## src/rtl/intc.sv

```systemverilog
// ---------------------------------------------------------------------------
// intc - eight-source interrupt controller for the single-cycle CPU.
//
// Captures peripheral requests into `pending`, gates them with a software
// mask and tracks in-service levels in `active`. The control unit sees
// one-hot `min_bit_s` (highest-priority enabled pending request) and
// `min_bit_a` (highest-priority in-service level). Lower bit index means
// higher priority, so `min_bit_s < min_bit_a` means preemption.
//
// Build option:
//   INTC_EDGE_EN  defined   -> edge-triggered capture, overrun tracking
//                 undefined -> level-sensitive capture, overrun tied to 0
//
// Ports:
//   clk, reset     single clock, synchronous active-high reset
//   irq            peripheral request lines (bits [RSVD-1:0] ignored)
//   we_mask        mask write strobe, mask_in = new enable mask
//   clr_ovr        clear overrun and err (a simultaneous new set wins)
//   s_calli        one-hot level entered this cycle (from control unit)
//   s_reti         one-hot level exited this cycle (from control unit)
//   min_bit_s      lowest set bit of pending & mask, else 0
//   min_bit_a      lowest set bit of active, else 0
//   pending        pending register
//   active         in-service register
//   overrun        sticky: request arrived while already pending
//   err            sticky protocol error
// ---------------------------------------------------------------------------
module intc #(
    parameter int N_IRQ = 8,
    parameter int RSVD  = 2
) (
    input  logic             clk,
    input  logic             reset,
    input  logic [N_IRQ-1:0] irq,
    input  logic             we_mask,
    input  logic [N_IRQ-1:0] mask_in,
    input  logic             clr_ovr,
    input  logic [N_IRQ-1:0] s_calli,
    input  logic [N_IRQ-1:0] s_reti,
    output logic [N_IRQ-1:0] min_bit_s,
    output logic [N_IRQ-1:0] min_bit_a,
    output logic [N_IRQ-1:0] pending,
    output logic [N_IRQ-1:0] active,
    output logic [N_IRQ-1:0] overrun,
    output logic             err
);

    // Trap levels never pend from irq and cannot be unmasked.
    localparam logic [N_IRQ-1:0] PERIPH_M = {{(N_IRQ-RSVD){1'b1}}, {RSVD{1'b0}}};
    localparam logic [N_IRQ-1:0] ONE      = {{(N_IRQ-1){1'b0}}, 1'b1};

    logic [N_IRQ-1:0] pending_q, pending_d;
    logic [N_IRQ-1:0] active_q,  active_d;
    logic [N_IRQ-1:0] mask_q,    mask_d;
    logic             err_q,     err_d;
    logic             err_set;

    // ---------------------------------------------------------------------
    // Protocol checking on the control-unit strobes
    // ---------------------------------------------------------------------
    logic calli_multi, reti_multi;

    always_comb begin
        // x & (x-1) is non-zero exactly when more than one bit is set
        calli_multi = |(s_calli & (s_calli - ONE));
        reti_multi  = |(s_reti  & (s_reti  - ONE));
        err_set     = (|(s_calli & active_q)) | (|(s_reti & ~active_q))
                    | calli_multi | reti_multi;
    end

    // ---------------------------------------------------------------------
    // Next-state logic shared by both capture modes
    // ---------------------------------------------------------------------
    always_comb begin
        // Clear from reti first, then set from calli: same bit in both ends set.
        active_d = (active_q & ~s_reti) | s_calli;
        mask_d   = we_mask ? (mask_in & PERIPH_M) : mask_q;
        err_d    = (clr_ovr ? 1'b0 : err_q) | err_set;
    end

`ifdef INTC_EDGE_EN
    logic [N_IRQ-1:0] irq_q;
    logic [N_IRQ-1:0] overrun_q, overrun_d;
    logic [N_IRQ-1:0] evt;

    always_comb begin
        evt       = irq & ~irq_q & PERIPH_M;
        // A new event beats the call clear, so a request is never lost.
        pending_d = evt | (pending_q & ~s_calli);
        overrun_d = (clr_ovr ? '0 : overrun_q) | (evt & pending_q & ~s_calli);
    end

    always_ff @(posedge clk) begin
        if (reset) begin
            irq_q     <= '0;
            overrun_q <= '0;
        end else begin
            irq_q     <= irq;
            overrun_q <= overrun_d;
        end
    end

    assign overrun = overrun_q;
`else
    // Level mode: pending simply mirrors the (unreserved) request lines.
    always_comb begin
        pending_d = irq & PERIPH_M;
    end

    assign overrun = '0;
`endif

    always_ff @(posedge clk) begin
        if (reset) begin
            pending_q <= '0;
            active_q  <= '0;
            mask_q    <= '0;
            err_q     <= 1'b0;
        end else begin
            pending_q <= pending_d;
            active_q  <= active_d;
            mask_q    <= mask_d;
            err_q     <= err_d;
        end
    end

    // Priority encoders read registers only: no path from the strobes or irq.
    logic [N_IRQ-1:0] req_en;

    always_comb begin
        req_en    = pending_q & mask_q;
        min_bit_s = req_en   & (~req_en   + ONE);
        min_bit_a = active_q & (~active_q + ONE);
    end

    assign pending = pending_q;
    assign active  = active_q;
    assign err     = err_q;

endmodule

```

## config.mk

```make
export PLATFORM = ihp-sg13g2
export DESIGN_NAME = intc
export DESIGN_NICKNAME = d
export VERILOG_FILES = /design/src/rtl/intc.sv
export SDC_FILE = /design/constraint.sdc
export NUM_CORES = 1
export LEC_CHECK = 0
export ABC_AREA = 1
export BUFFER_PORTS_ARGS = -buffer_cell sg13g2_buf_4
export CELL_PAD_IN_SITES_DETAIL_PLACEMENT = 1
export CELL_PAD_IN_SITES_GLOBAL_PLACEMENT = 1
export CORE_MARGIN = 20
export CORE_UTILIZATION = 30
export CTS_CLUSTER_DIAMETER = 50
export DETAILED_ROUTE_END_ITERATION = 16
export PLACE_DENSITY_LB_ADDON = 0.1
export SETUP_SLACK_MARGIN = 0.5
export SYNTH_ARGS = -nofsm -noshare
export SYNTH_HDL_FRONTEND = slang
export SYNTH_SLANG_ARGS = --single-unit
```

## constraint.sdc

```tcl
create_clock -name clk -period 1 [get_ports clk]
set_clock_uncertainty 0.2 [all_clocks]
set_input_delay 0.1 -clock clk [delete_from_list [all_inputs] [get_ports clk]]
set_output_delay 0.1 -clock clk [all_outputs]
set_load 0.02 [all_outputs]
```

==> results of run 1 <==
-- worst max-delay path: cells and delay by family, from the launching register on --
family | cells | cell delay (ns)
and+or+nand+nor | 4 | 0.49
buffers and inverters | 1 | 0.12
DFF | 1 | 0.20
-- layout make-up --
type / count / area share, %
clock buffer: 5 / 1.56
clock inverter: 3 / 0.352
inverter: 29 / 4.03
multi-input combinational: 112 / 24.1
sequential: 21 / 22.9
tie: 33 / 5.16
timing repair buffer: 120 / 41.9
-- where the power goes --
| part | switching [uW] | internal, uW |
|---|---|---|
| clock network | 196 | 193 |
| registers | 25.5 | 1200 |
| logic | 244 | 341 |
| total | 466 | 1730 |
-- layer usage --
| metal | wire length [um] | vias to the layer above |
|---|---|---|
| Metal5 | 0 | - |
| Metal4 | 24 | 0 |
| Metal3 | 2850 | 6 |
| Metal2 | 4340 | 602 |
| Metal1 | - | 819 |
-- through the flow --
step / total power [uW] / util, % / cells / hold WS, ns / TNS (ns)
2_1_floorplan: 1420 / - / 210 / -0.0473 / -0.0332
3_3_place_gp: 1610 / 50.6 / 291 / 0.0542 / -0.150
3_5_place_dp: 1620 / 50.6 / 291 / 0.0554 / -0.302
4_1_cts: 2140 / 59.9 / 313 / -0.149 / -2.08
5_1_grt: 2290 / 64.3 / 323 / -0.157 / -3.65
6_report: 2200 / 64.3 / 323 / -0.141 / -2.52
-- cell families (layout without fill, tap and decap cells) --
family / after synthesis / count (layout) / synth area share (%)
AND/OR/NAND/NOR: 79 / 79 / 29.3
AO/OA/AOI/OAI: 33 / 33 / 13.1
buffers and inverters: 44 / 157 / 11.8
other: 2 / 33 / 0.637
flip-flops: 21 / 21 / 45.1
-- worst paths after layout --
check | from | endpoint | slack (ns) | cells after the start
max | active[2] | min_bit_a[7] | -0.28 | 5
min | irq[6] | pending[6] | -0.14 | 2
max reg2reg | active[2] | err | -0.22 | 11
min reg2reg | mask_q[4] | mask_q[4] | 0.12 | 2
-- repair_timing --
| action | CTS | global route |
|---|---|---|
| endpoints found under the hold margin | 21 | 21 |
| pin swaps | 16 | 8 |
| resized for setup | 60 | 32 |
| setup buffers | 14 | 10 |
| endpoints found under the setup margin | 50 | 46 |
-- layout by cell type, fill, tap and decap left out --
cell / count
o21ai_1: 14
and3_1: 1
and2_2: 1
nor2_1: 17
nor3_1: 2
inv_8: 1
dfrbpq_1: 3
nor2_2: 8
tielo: 12
nand3b_1: 1
buf_2: 11
inv_2: 3
a21oi_2: 10
buf_16: 9
tiehi: 21
inv_4: 2
nand2b_1: 1
a21oi_1: 9
nor2b_2: 3
nor3_2: 7
nand2_1: 16
nor2b_1: 7
buf_4: 47
buf_1: 33
buf_8: 25
nand2b_2: 1
inv_1: 26
nand2_2: 10
nand3_1: 4
dfrbpq_2: 18
-- registers in the layout, indices dropped and copies added (netlist names) --
signal and count:
active 8, mask_q 6, pending 6, err 1
==> results.sh, run 1 <==
export IMPL_cts_tree="done"
export IMPL_post_route_period_util_pct=128
export IMPL_drt_wl_total_um=7220
export IMPL_drv_slew=0
export IMPL_top_usage_layer="Metal2"
export IMPL_grt_max_degree=8
export IMPL_finalHoldViolCount=21
export IMPL_overflow=0
export IMPL_grt_pass1_vias=1594
export IMPL_ys_top_cells_by_area="dfrbpq_1, nand2_1, a21oi_1"
export IMPL_cts_htree_levels=2
export IMPL_wl_per_cell_um=22.3
export IMPL_crit_fanout=2
export IMPL_drtIter0Drc=47
export IMPL_path_cells="nor3_2, nand3b_1, nand2b_2, nor3_2, buf_4"
export IMPL_vias=1427
export IMPL_syn_area_mm2=0.00228
export IMPL_synth_seq_area_share_pct=45.1
export IMPL_vdd_ir_drop_worst_uv=8510
export IMPL_port_buffers=60
export IMPL_critPathKind="register to output pin"
export IMPL_hold_path_class="primary input to register"
export IMPL_max_freq_mhz=779
export IMPL_crit_path_start_kind="register"
export IMPL_placed_area_mm2=0.00366
export IMPL_gr_usage_metal3_pct=9.03
export IMPL_fillCellCount=491
export IMPL_taps=0
export IMPL_violations="hold timing, setup timing"
export IMPL_synth_area_leader_cell="dfrbpq_1"
export IMPL_syn_to_final_growth_pct=104
export IMPL_die_area_mm2=0.0162
export IMPL_avgSynthCellArea_um2=12.7
export IMPL_arrival_ns=0.98
export IMPL_p_per_area_mw_per_mm2=473
export IMPL_diodes=0
export IMPL_die_w_um=127
export IMPL_clk_latency_ns=0.19
export IMPL_total_leakage_power_uw=0.179
export IMPL_hold_worst_slack_ns=-0.141
export IMPL_synthTopCellsByCount="inv_1, nand2_1, nor2_1"
export IMPL_end_kind="output pin"
export IMPL_start_util_pct=31.5
export IMPL_yosysTopAreaCellShare_pct=45.1
export IMPL_coreArea_mm2=0.00722
export IMPL_layout_min_cycle_time_ns=1.28
export IMPL_nets=358
export IMPL_clk_pin_slew_ns=0.05
export IMPL_tightestPinTransition_ns=0.180
export IMPL_cp_slowest_cell="dfrbpq_2"
export IMPL_worst_slack_ns=-0.284
export IMPL_drc=0
export IMPL_ff_latch_area_mm2=0.00106
export IMPL_multi_input_area_mm2=0.00112
export IMPL_ys_types=20
export IMPL_status="complete, but fails checks"
export IMPL_place_ws_ns=-0.139
export IMPL_grt_pass1_wl_um=10300
export IMPL_cts_root_buf="buf_4"
export IMPL_ys_seq_elements=21
export IMPL_clock_sinks=21
export IMPL_clockBufferDepth=2
export IMPL_crit_top_cell="nor3_2"
export IMPL_setup_viol=17
export IMPL_rsz0062_at_grt="yes"
export IMPL_yosysMostFrequentCell="inv_1"
export IMPL_grt_util_metal2_pct=15.2
export IMPL_ant_nets=0
export IMPL_rows=22
export IMPL_vias_per_cell=4.42
export IMPL_drv_fanout=0
export IMPL_critPathMaxStageDelay_ns=0.20
export IMPL_critPathRequiredTime_ns=0.70
export IMPL_ys_flop_type="dfrbpq_1"
export IMPL_drive_above_1_share_pct=48.3
export IMPL_gp_congestion=0.514
export IMPL_antenna_found_initial=0
export IMPL_synthCells=179
export IMPL_track_usage_pct=5.87
export IMPL_slew_headroom_pct=92.8
export IMPL_maxCapViolations=0
export IMPL_drt_pass1_iterations=4
export IMPL_cts_buffers=5
export IMPL_postLayoutCellArea_mm2=0.00464
export IMPL_use_metal4_pct=0
export IMPL_dpl_hpwl_um=5630
export IMPL_yosys_warnings=1
export IMPL_die_height_um=127
export IMPL_ioPinCount=77
No activity file was read; power rests on OpenSTA's default activity.
==> inputs of run 2 (changes only) <==
ABC_AREA = unset   (was 1)
CORE_UTILIZATION = 29   (was 30)
==> run 2 against run 1 <==
  * Highest routed layer unchanged
  * Sequential cell count unchanged
  * The flow still finishes with violations (hold timing, setup timing)
  * Routed wire length shrank 0.90%
  * Utilization decreased by 2.3 points
  * Final cell count is 12% lower
  * Count of clock-buffer cells in the layout is the same
  * Synthesized cell count decreased by 15%
  * Area after synthesis shrank 6.0%
  * Via count shrank 3.9%
==> results.sh, run 2 <==
export IMPL_tightestPinTransition_ns=0.151
export IMPL_synth_seq_area_share_pct=48.0
export IMPL_arrival_ns=0.99
export IMPL_p_per_area_mw_per_mm2=489
export IMPL_critPathKind="register to output pin"
export IMPL_layout_min_cycle_time_ns=1.29
export IMPL_fillCellCount=453
export IMPL_setup_viol=15
export IMPL_synthTopCellsByCount="a21oi_1, dfrbpq_1, buf_1"
export IMPL_grt_pass1_vias=1522
export IMPL_drv_fanout=0
export IMPL_crit_path_start_kind="register"
export IMPL_ys_flop_type="dfrbpq_1"
export IMPL_worst_slack_ns=-0.291
export IMPL_overflow=0
export IMPL_power_uw=2150
export IMPL_total_leakage_power_uw=0.192
export IMPL_clk_latency_ns=0.20
export IMPL_maxCapViolations=0
export IMPL_drive_above_1_share_pct=51.2
export IMPL_cts_root_buf="buf_4"
export IMPL_cts_tree="done"
export IMPL_antenna_found_initial=0
export IMPL_crit_fanout=2
export IMPL_placed_area_mm2=0.00349
export IMPL_postLayoutCellArea_mm2=0.00441
export IMPL_mostFrequentLayoutCells="buf_4, buf_8, buf_1"
export IMPL_ys_top_cells_by_area="dfrbpq_1, a21oi_1, buf_1"
export IMPL_rows=22
export IMPL_port_buffers=60
export IMPL_yosysTopAreaCellShare_pct=48.0
export IMPL_status="complete, but fails checks"
export IMPL_drc=0
export IMPL_drv_slew=0
export IMPL_vdd_ir_drop_worst_uv=10300
export IMPL_cts_buffers=5
export IMPL_wl_per_cell_um=25.3
export IMPL_grt_max_degree=9
export IMPL_slew_headroom_pct=94.0
export IMPL_grt_pass1_wl_um=10800
export IMPL_taps=0
export IMPL_rsz0062_at_grt="yes"
export IMPL_post_route_period_util_pct=129
export IMPL_drt_pass1_iterations=4
export IMPL_clk_pin_slew_ns=0.05
export IMPL_drtIter0Drc=34
export IMPL_track_usage_pct=6.41
export IMPL_syn_to_final_growth_pct=106
export IMPL_die_height_um=126
export IMPL_critPathRequiredTime_ns=0.70
export IMPL_coreArea_mm2=0.00711
export IMPL_synthCells=152
export IMPL_finalHoldViolCount=20
export IMPL_diodes=0
export IMPL_synth_area_leader_cell="dfrbpq_1"
export IMPL_dpl_hpwl_um=5400
export IMPL_vias=1371
export IMPL_clock_sinks=21
export IMPL_syn_area_mm2=0.00214
export IMPL_max_freq_mhz=775
export IMPL_cts_htree_levels=2
export IMPL_final_common_cell="buf_4"
export IMPL_avgSynthCellArea_um2=14.1
export IMPL_ioPinCount=77
export IMPL_clockBufferDepth=2
export IMPL_violations="hold timing, setup timing"
export IMPL_yosys_warnings=1
export IMPL_vias_per_cell=4.84
export IMPL_ys_seq_elements=21
export IMPL_nets=318
export IMPL_drt_wl_total_um=7150
export IMPL_die_area_mm2=0.0159
export IMPL_gp_congestion=0.521
export IMPL_largest_register_ffs=8
export IMPL_hold_path_class="primary input to register"
export IMPL_end_kind="output pin"
export IMPL_hold_worst_slack_ns=-0.154
export IMPL_ant_nets=0
export IMPL_ys_types=23
export IMPL_start_util_pct=30.2
export IMPL_die_w_um=126
## run 2: cell count changes after synthesis, moves of 2 or more
cell,delta
a22oi_1,+2
inv_1,-13
nand3_1,-4
nand2b_1,+7
nor2_1,-9
nand2_1,-13
nor3_2,-3
a21oi_1,+2
nor4_1,+5
o21ai_1,-7
or4_1,+3
nand2_2,-2
or2_1,+2
and4_1,+2
## run 2: cells by family (layout without fill, tap and decap cells)
kind of cell           Yosys count  after routing  share of synthesized area [%]
AO/OA/AOI/OAI                   33             33                           14.8
buffers and inverters           31            131                           9.23
flip-flops                      21             21                           48.0
other                            2             33                          0.677
AND/OR/NAND/NOR                 65             65                           27.3
## run 2: power by group
group	total, uW	internal (uW)	switching (uW)
clock	402	193	208
sequential	1220	1190	22.7
combinational	535	314	221
## run 2: repair_timing
item | 4_1_cts | 5_1_grt
endpoints found under the hold margin | 21 | 20
pin swaps | 9 | 4
gates resized for setup | 60 | 27
setup endpoints to repair | 45 | 44
setup buffers | 8 | 6
## run 2: final timing paths
kind | startpoint | endpoint | slack, ns | cells after the start
setup / recovery | active[3] | min_bit_a[7] | -0.29 | 5
hold / removal | irq[2] | pending[2] | -0.15 | 2
setup reg to reg | active[3] | err | -0.16 | 6
hold reg to reg | mask_q[4] | mask_q[4] | 0.11 | 2
## run 2: layout make-up
type                       count  area [um2]  area share [%]
sequential                    21        1060            24.1
clock buffer                   5        72.6            1.65
inverter                      15        81.6            1.85
multi-input combinational     98        1090            24.6
timing repair buffer         108        1850            42.0
tie                           33         240            5.44
clock inverter                 3        16.3           0.371
## run 2: worst max-delay path: stages, from the launching register on
cell and delay, ns:
dfrbpq_2 0.19, nor4_2 0.17, nand2b_1 0.11, buf_2 0.10
nor4_2 0.09, buf_4 0.13
## run 2: layer usage
metal	wire length (um)	GRT usage [%]	up-vias
Metal3	2990	9.46	9
Metal2	4120	17.2	622
Metal4	37	0	0
Metal1	-	-	740
Metal5	0	0	-
## run 2: through the flow
stage	utilization (%)	setup slack, ns	std cells	setup TNS, ns
floorplan	-	-0.0184	183	-0.0184
global placement	49.2	-0.117	261	-0.286
detailed placement	49.2	-0.131	261	-0.497
CTS	59.0	-0.299	277	-2.59
global route	62.0	-0.400	283	-3.67
finish	62.0	-0.291	283	-2.59
==> inputs of run 3 (changes only) <==
CORE_UTILIZATION = 35   (was 29)
clock period = 1.6 ns   (was 1 ns; I/O delays follow)
==> run 3 against run 2 <==
  * The run now ends clean
  * Hold slack improved by 0.16 ns
  * Total power down 40%
  * Routed wire length rose by 11%
  * Final cell count is 1.1% lower
  * First-iteration DRC count rose to 3.0 times the previous value
  * Critical path depth grew 1
  * Count of clock-buffer cells in the layout unchanged
  * Critical path type unchanged
  * Highest routed layer unchanged
==> results.sh, run 3 (synthesis gave the netlist of run 2 again) <==
export IMPL_slew_headroom_pct=92.8
export IMPL_grt_pass1_wl_um=11600
export IMPL_clock_sinks=21
export IMPL_port_buffers=60
export IMPL_clk_pin_slew_ns=0.05
export IMPL_vdd_ir_drop_worst_uv=3290
export IMPL_rsz0062_at_grt="yes"
export IMPL_startpoint="active[3]"
export IMPL_final_common_cell="buf_4"
export IMPL_min_from="s_reti[6]"
export IMPL_die_height_um=118
export IMPL_end_kind="output pin"
export IMPL_coreArea_mm2=0.00558
export IMPL_r2r_slack_ns=0.41
export IMPL_cts_buffers=5
export IMPL_drt_wl_total_um=7940
export IMPL_multi_input_area_mm2=0.00100
export IMPL_gp_congestion=0.572
export IMPL_grt_pass1_vias=1522
export IMPL_cts_tree="done"
export IMPL_vias=1460
export IMPL_cts_htree_levels=2
export IMPL_track_usage_pct=7.74
export IMPL_wl_per_cell_um=28.4
export IMPL_grt_max_degree=9
export IMPL_p_per_area_mw_per_mm2=322
export IMPL_critPathKind="register to output pin"
export IMPL_reg2regPathDepth=7
export IMPL_diodes=0
export IMPL_crit_fanout=3
export IMPL_syn_to_final_growth_pct=86.0
export IMPL_ioPinCount=77
export IMPL_r2r_start="active[2]"
export IMPL_mostFrequentLayoutCells="buf_4, dlygate4sd3_1, tiehi"
export IMPL_crit_path_start_kind="register"
export IMPL_clockBufferDepth=2
export IMPL_die_w_um=118
export IMPL_largest_register_ffs=8
export IMPL_maxCapViolations=0
export IMPL_reg2reg_to="err"
export IMPL_min_to="active[6]"
export IMPL_power_uw=1290
export IMPL_drc=0
export IMPL_drv_fanout=0
export IMPL_post_route_period_util_pct=87.2
export IMPL_overflow=0
export IMPL_setup_viol=0
export IMPL_ff_latch_area_mm2=0.00104
export IMPL_die_area_mm2=0.0140
export IMPL_drtIter0Drc=103
export IMPL_holdPathStages=4
export IMPL_drt_pass1_iterations=4
export IMPL_hold_path_class="primary input to register"
export IMPL_antenna_found_initial=0
export IMPL_dpl_hpwl_um=5450
export IMPL_taps=0
export IMPL_start_util_pct=38.4
export IMPL_arrival_ns=1.04
export IMPL_layout_min_cycle_time_ns=1.40
export IMPL_tightestPinTransition_ns=0.182
export IMPL_status="completed"
export IMPL_critPathRequiredTime_ns=1.24
export IMPL_ant_nets=0
export IMPL_fillCellCount=370
export IMPL_max_freq_mhz=717
export IMPL_vias_per_cell=5.21
export IMPL_drive_above_1_share_pct=35.7
export IMPL_tns_ns=0
export IMPL_nets=315
export IMPL_drv_slew=0
export IMPL_cts_root_buf="buf_4"
export IMPL_finalHoldViolCount=0
export IMPL_total_leakage_power_uw=0.105
export IMPL_clk_latency_ns=0.19
export IMPL_rows=19
==> run 3: worst max-delay path by stage <==
stage                         to  slack (ns)  cells past startpoint
floorplan           min_bit_a[7]        0.47                      3
global placement    min_bit_a[7]        0.32                      4
detailed placement  min_bit_a[7]        0.19                      4
CTS                 min_bit_a[6]        0.25                      5
global route        min_bit_a[6]        0.15                      5
finish              min_bit_a[5]        0.20                      6
==> run 3: worst max-delay path, cell delays in order (launching register included) <==
cell and delay, ns:
dfrbpq_2 0.20, nor4_2 0.17, nand2b_1 0.13, buf_1 0.10
buf_1 0.09, nor2_2 0.07, buf_8 0.09
==> run 3: per-layer routing <==
metal / global-route usage (%) / wire length, um / vias up
Metal1: - / - / 731
Metal2: 21.8 / 4630 / 692
Metal3: 10.6 / 3160 / 37
Metal4: 0 / 153 / 0
Metal5: 0 / 0 / -
==> run 3: power by group <==
part | total (uW) | switching, uW | internal (uW)
sequential | 757 | 16.9 | 740
combinational | 276 | 126 | 150
clock | 252 | 131 | 121
==> run 3: cell type report <==
cell class | count | area share, %
flip-flops and latches | 21 | 26.1
clock buffers | 5 | 1.82
repair buffers | 105 | 38.5
inverters | 15 | 2.05
tie cells | 33 | 6.01
multi-input cells | 98 | 25.1
clock inverters | 3 | 0.410
==> run 3: through the flow <==
stage | util, % | instance area, um2 | instances | setup WS (ns) | hold slack, ns
floorplan | - | 2390 | 183 | 0.468 | 0.0127
global placement | 56.9 | 3180 | 231 | 0.324 | 0.0920
detailed placement | 56.9 | 3180 | 231 | 0.194 | 0.0989
CTS | 68.6 | 3830 | 274 | 0.251 | 0.00139
global route | 71.4 | 3990 | 280 | 0.151 | 0.0173
finish | 71.4 | 3990 | 280 | 0.205 | 0.00797
==> run 3: what timing repair did <==
action / 4_1_cts / 5_1_grt
setup buffers: 13 / 6
cloned: 0 / 0
pin swaps: 4 / 9
hold buffers: 22 / 0
setup endpoints to repair: 12 / 19
resized for setup: 21 / 21
hold endpoints to repair: 20 / 0
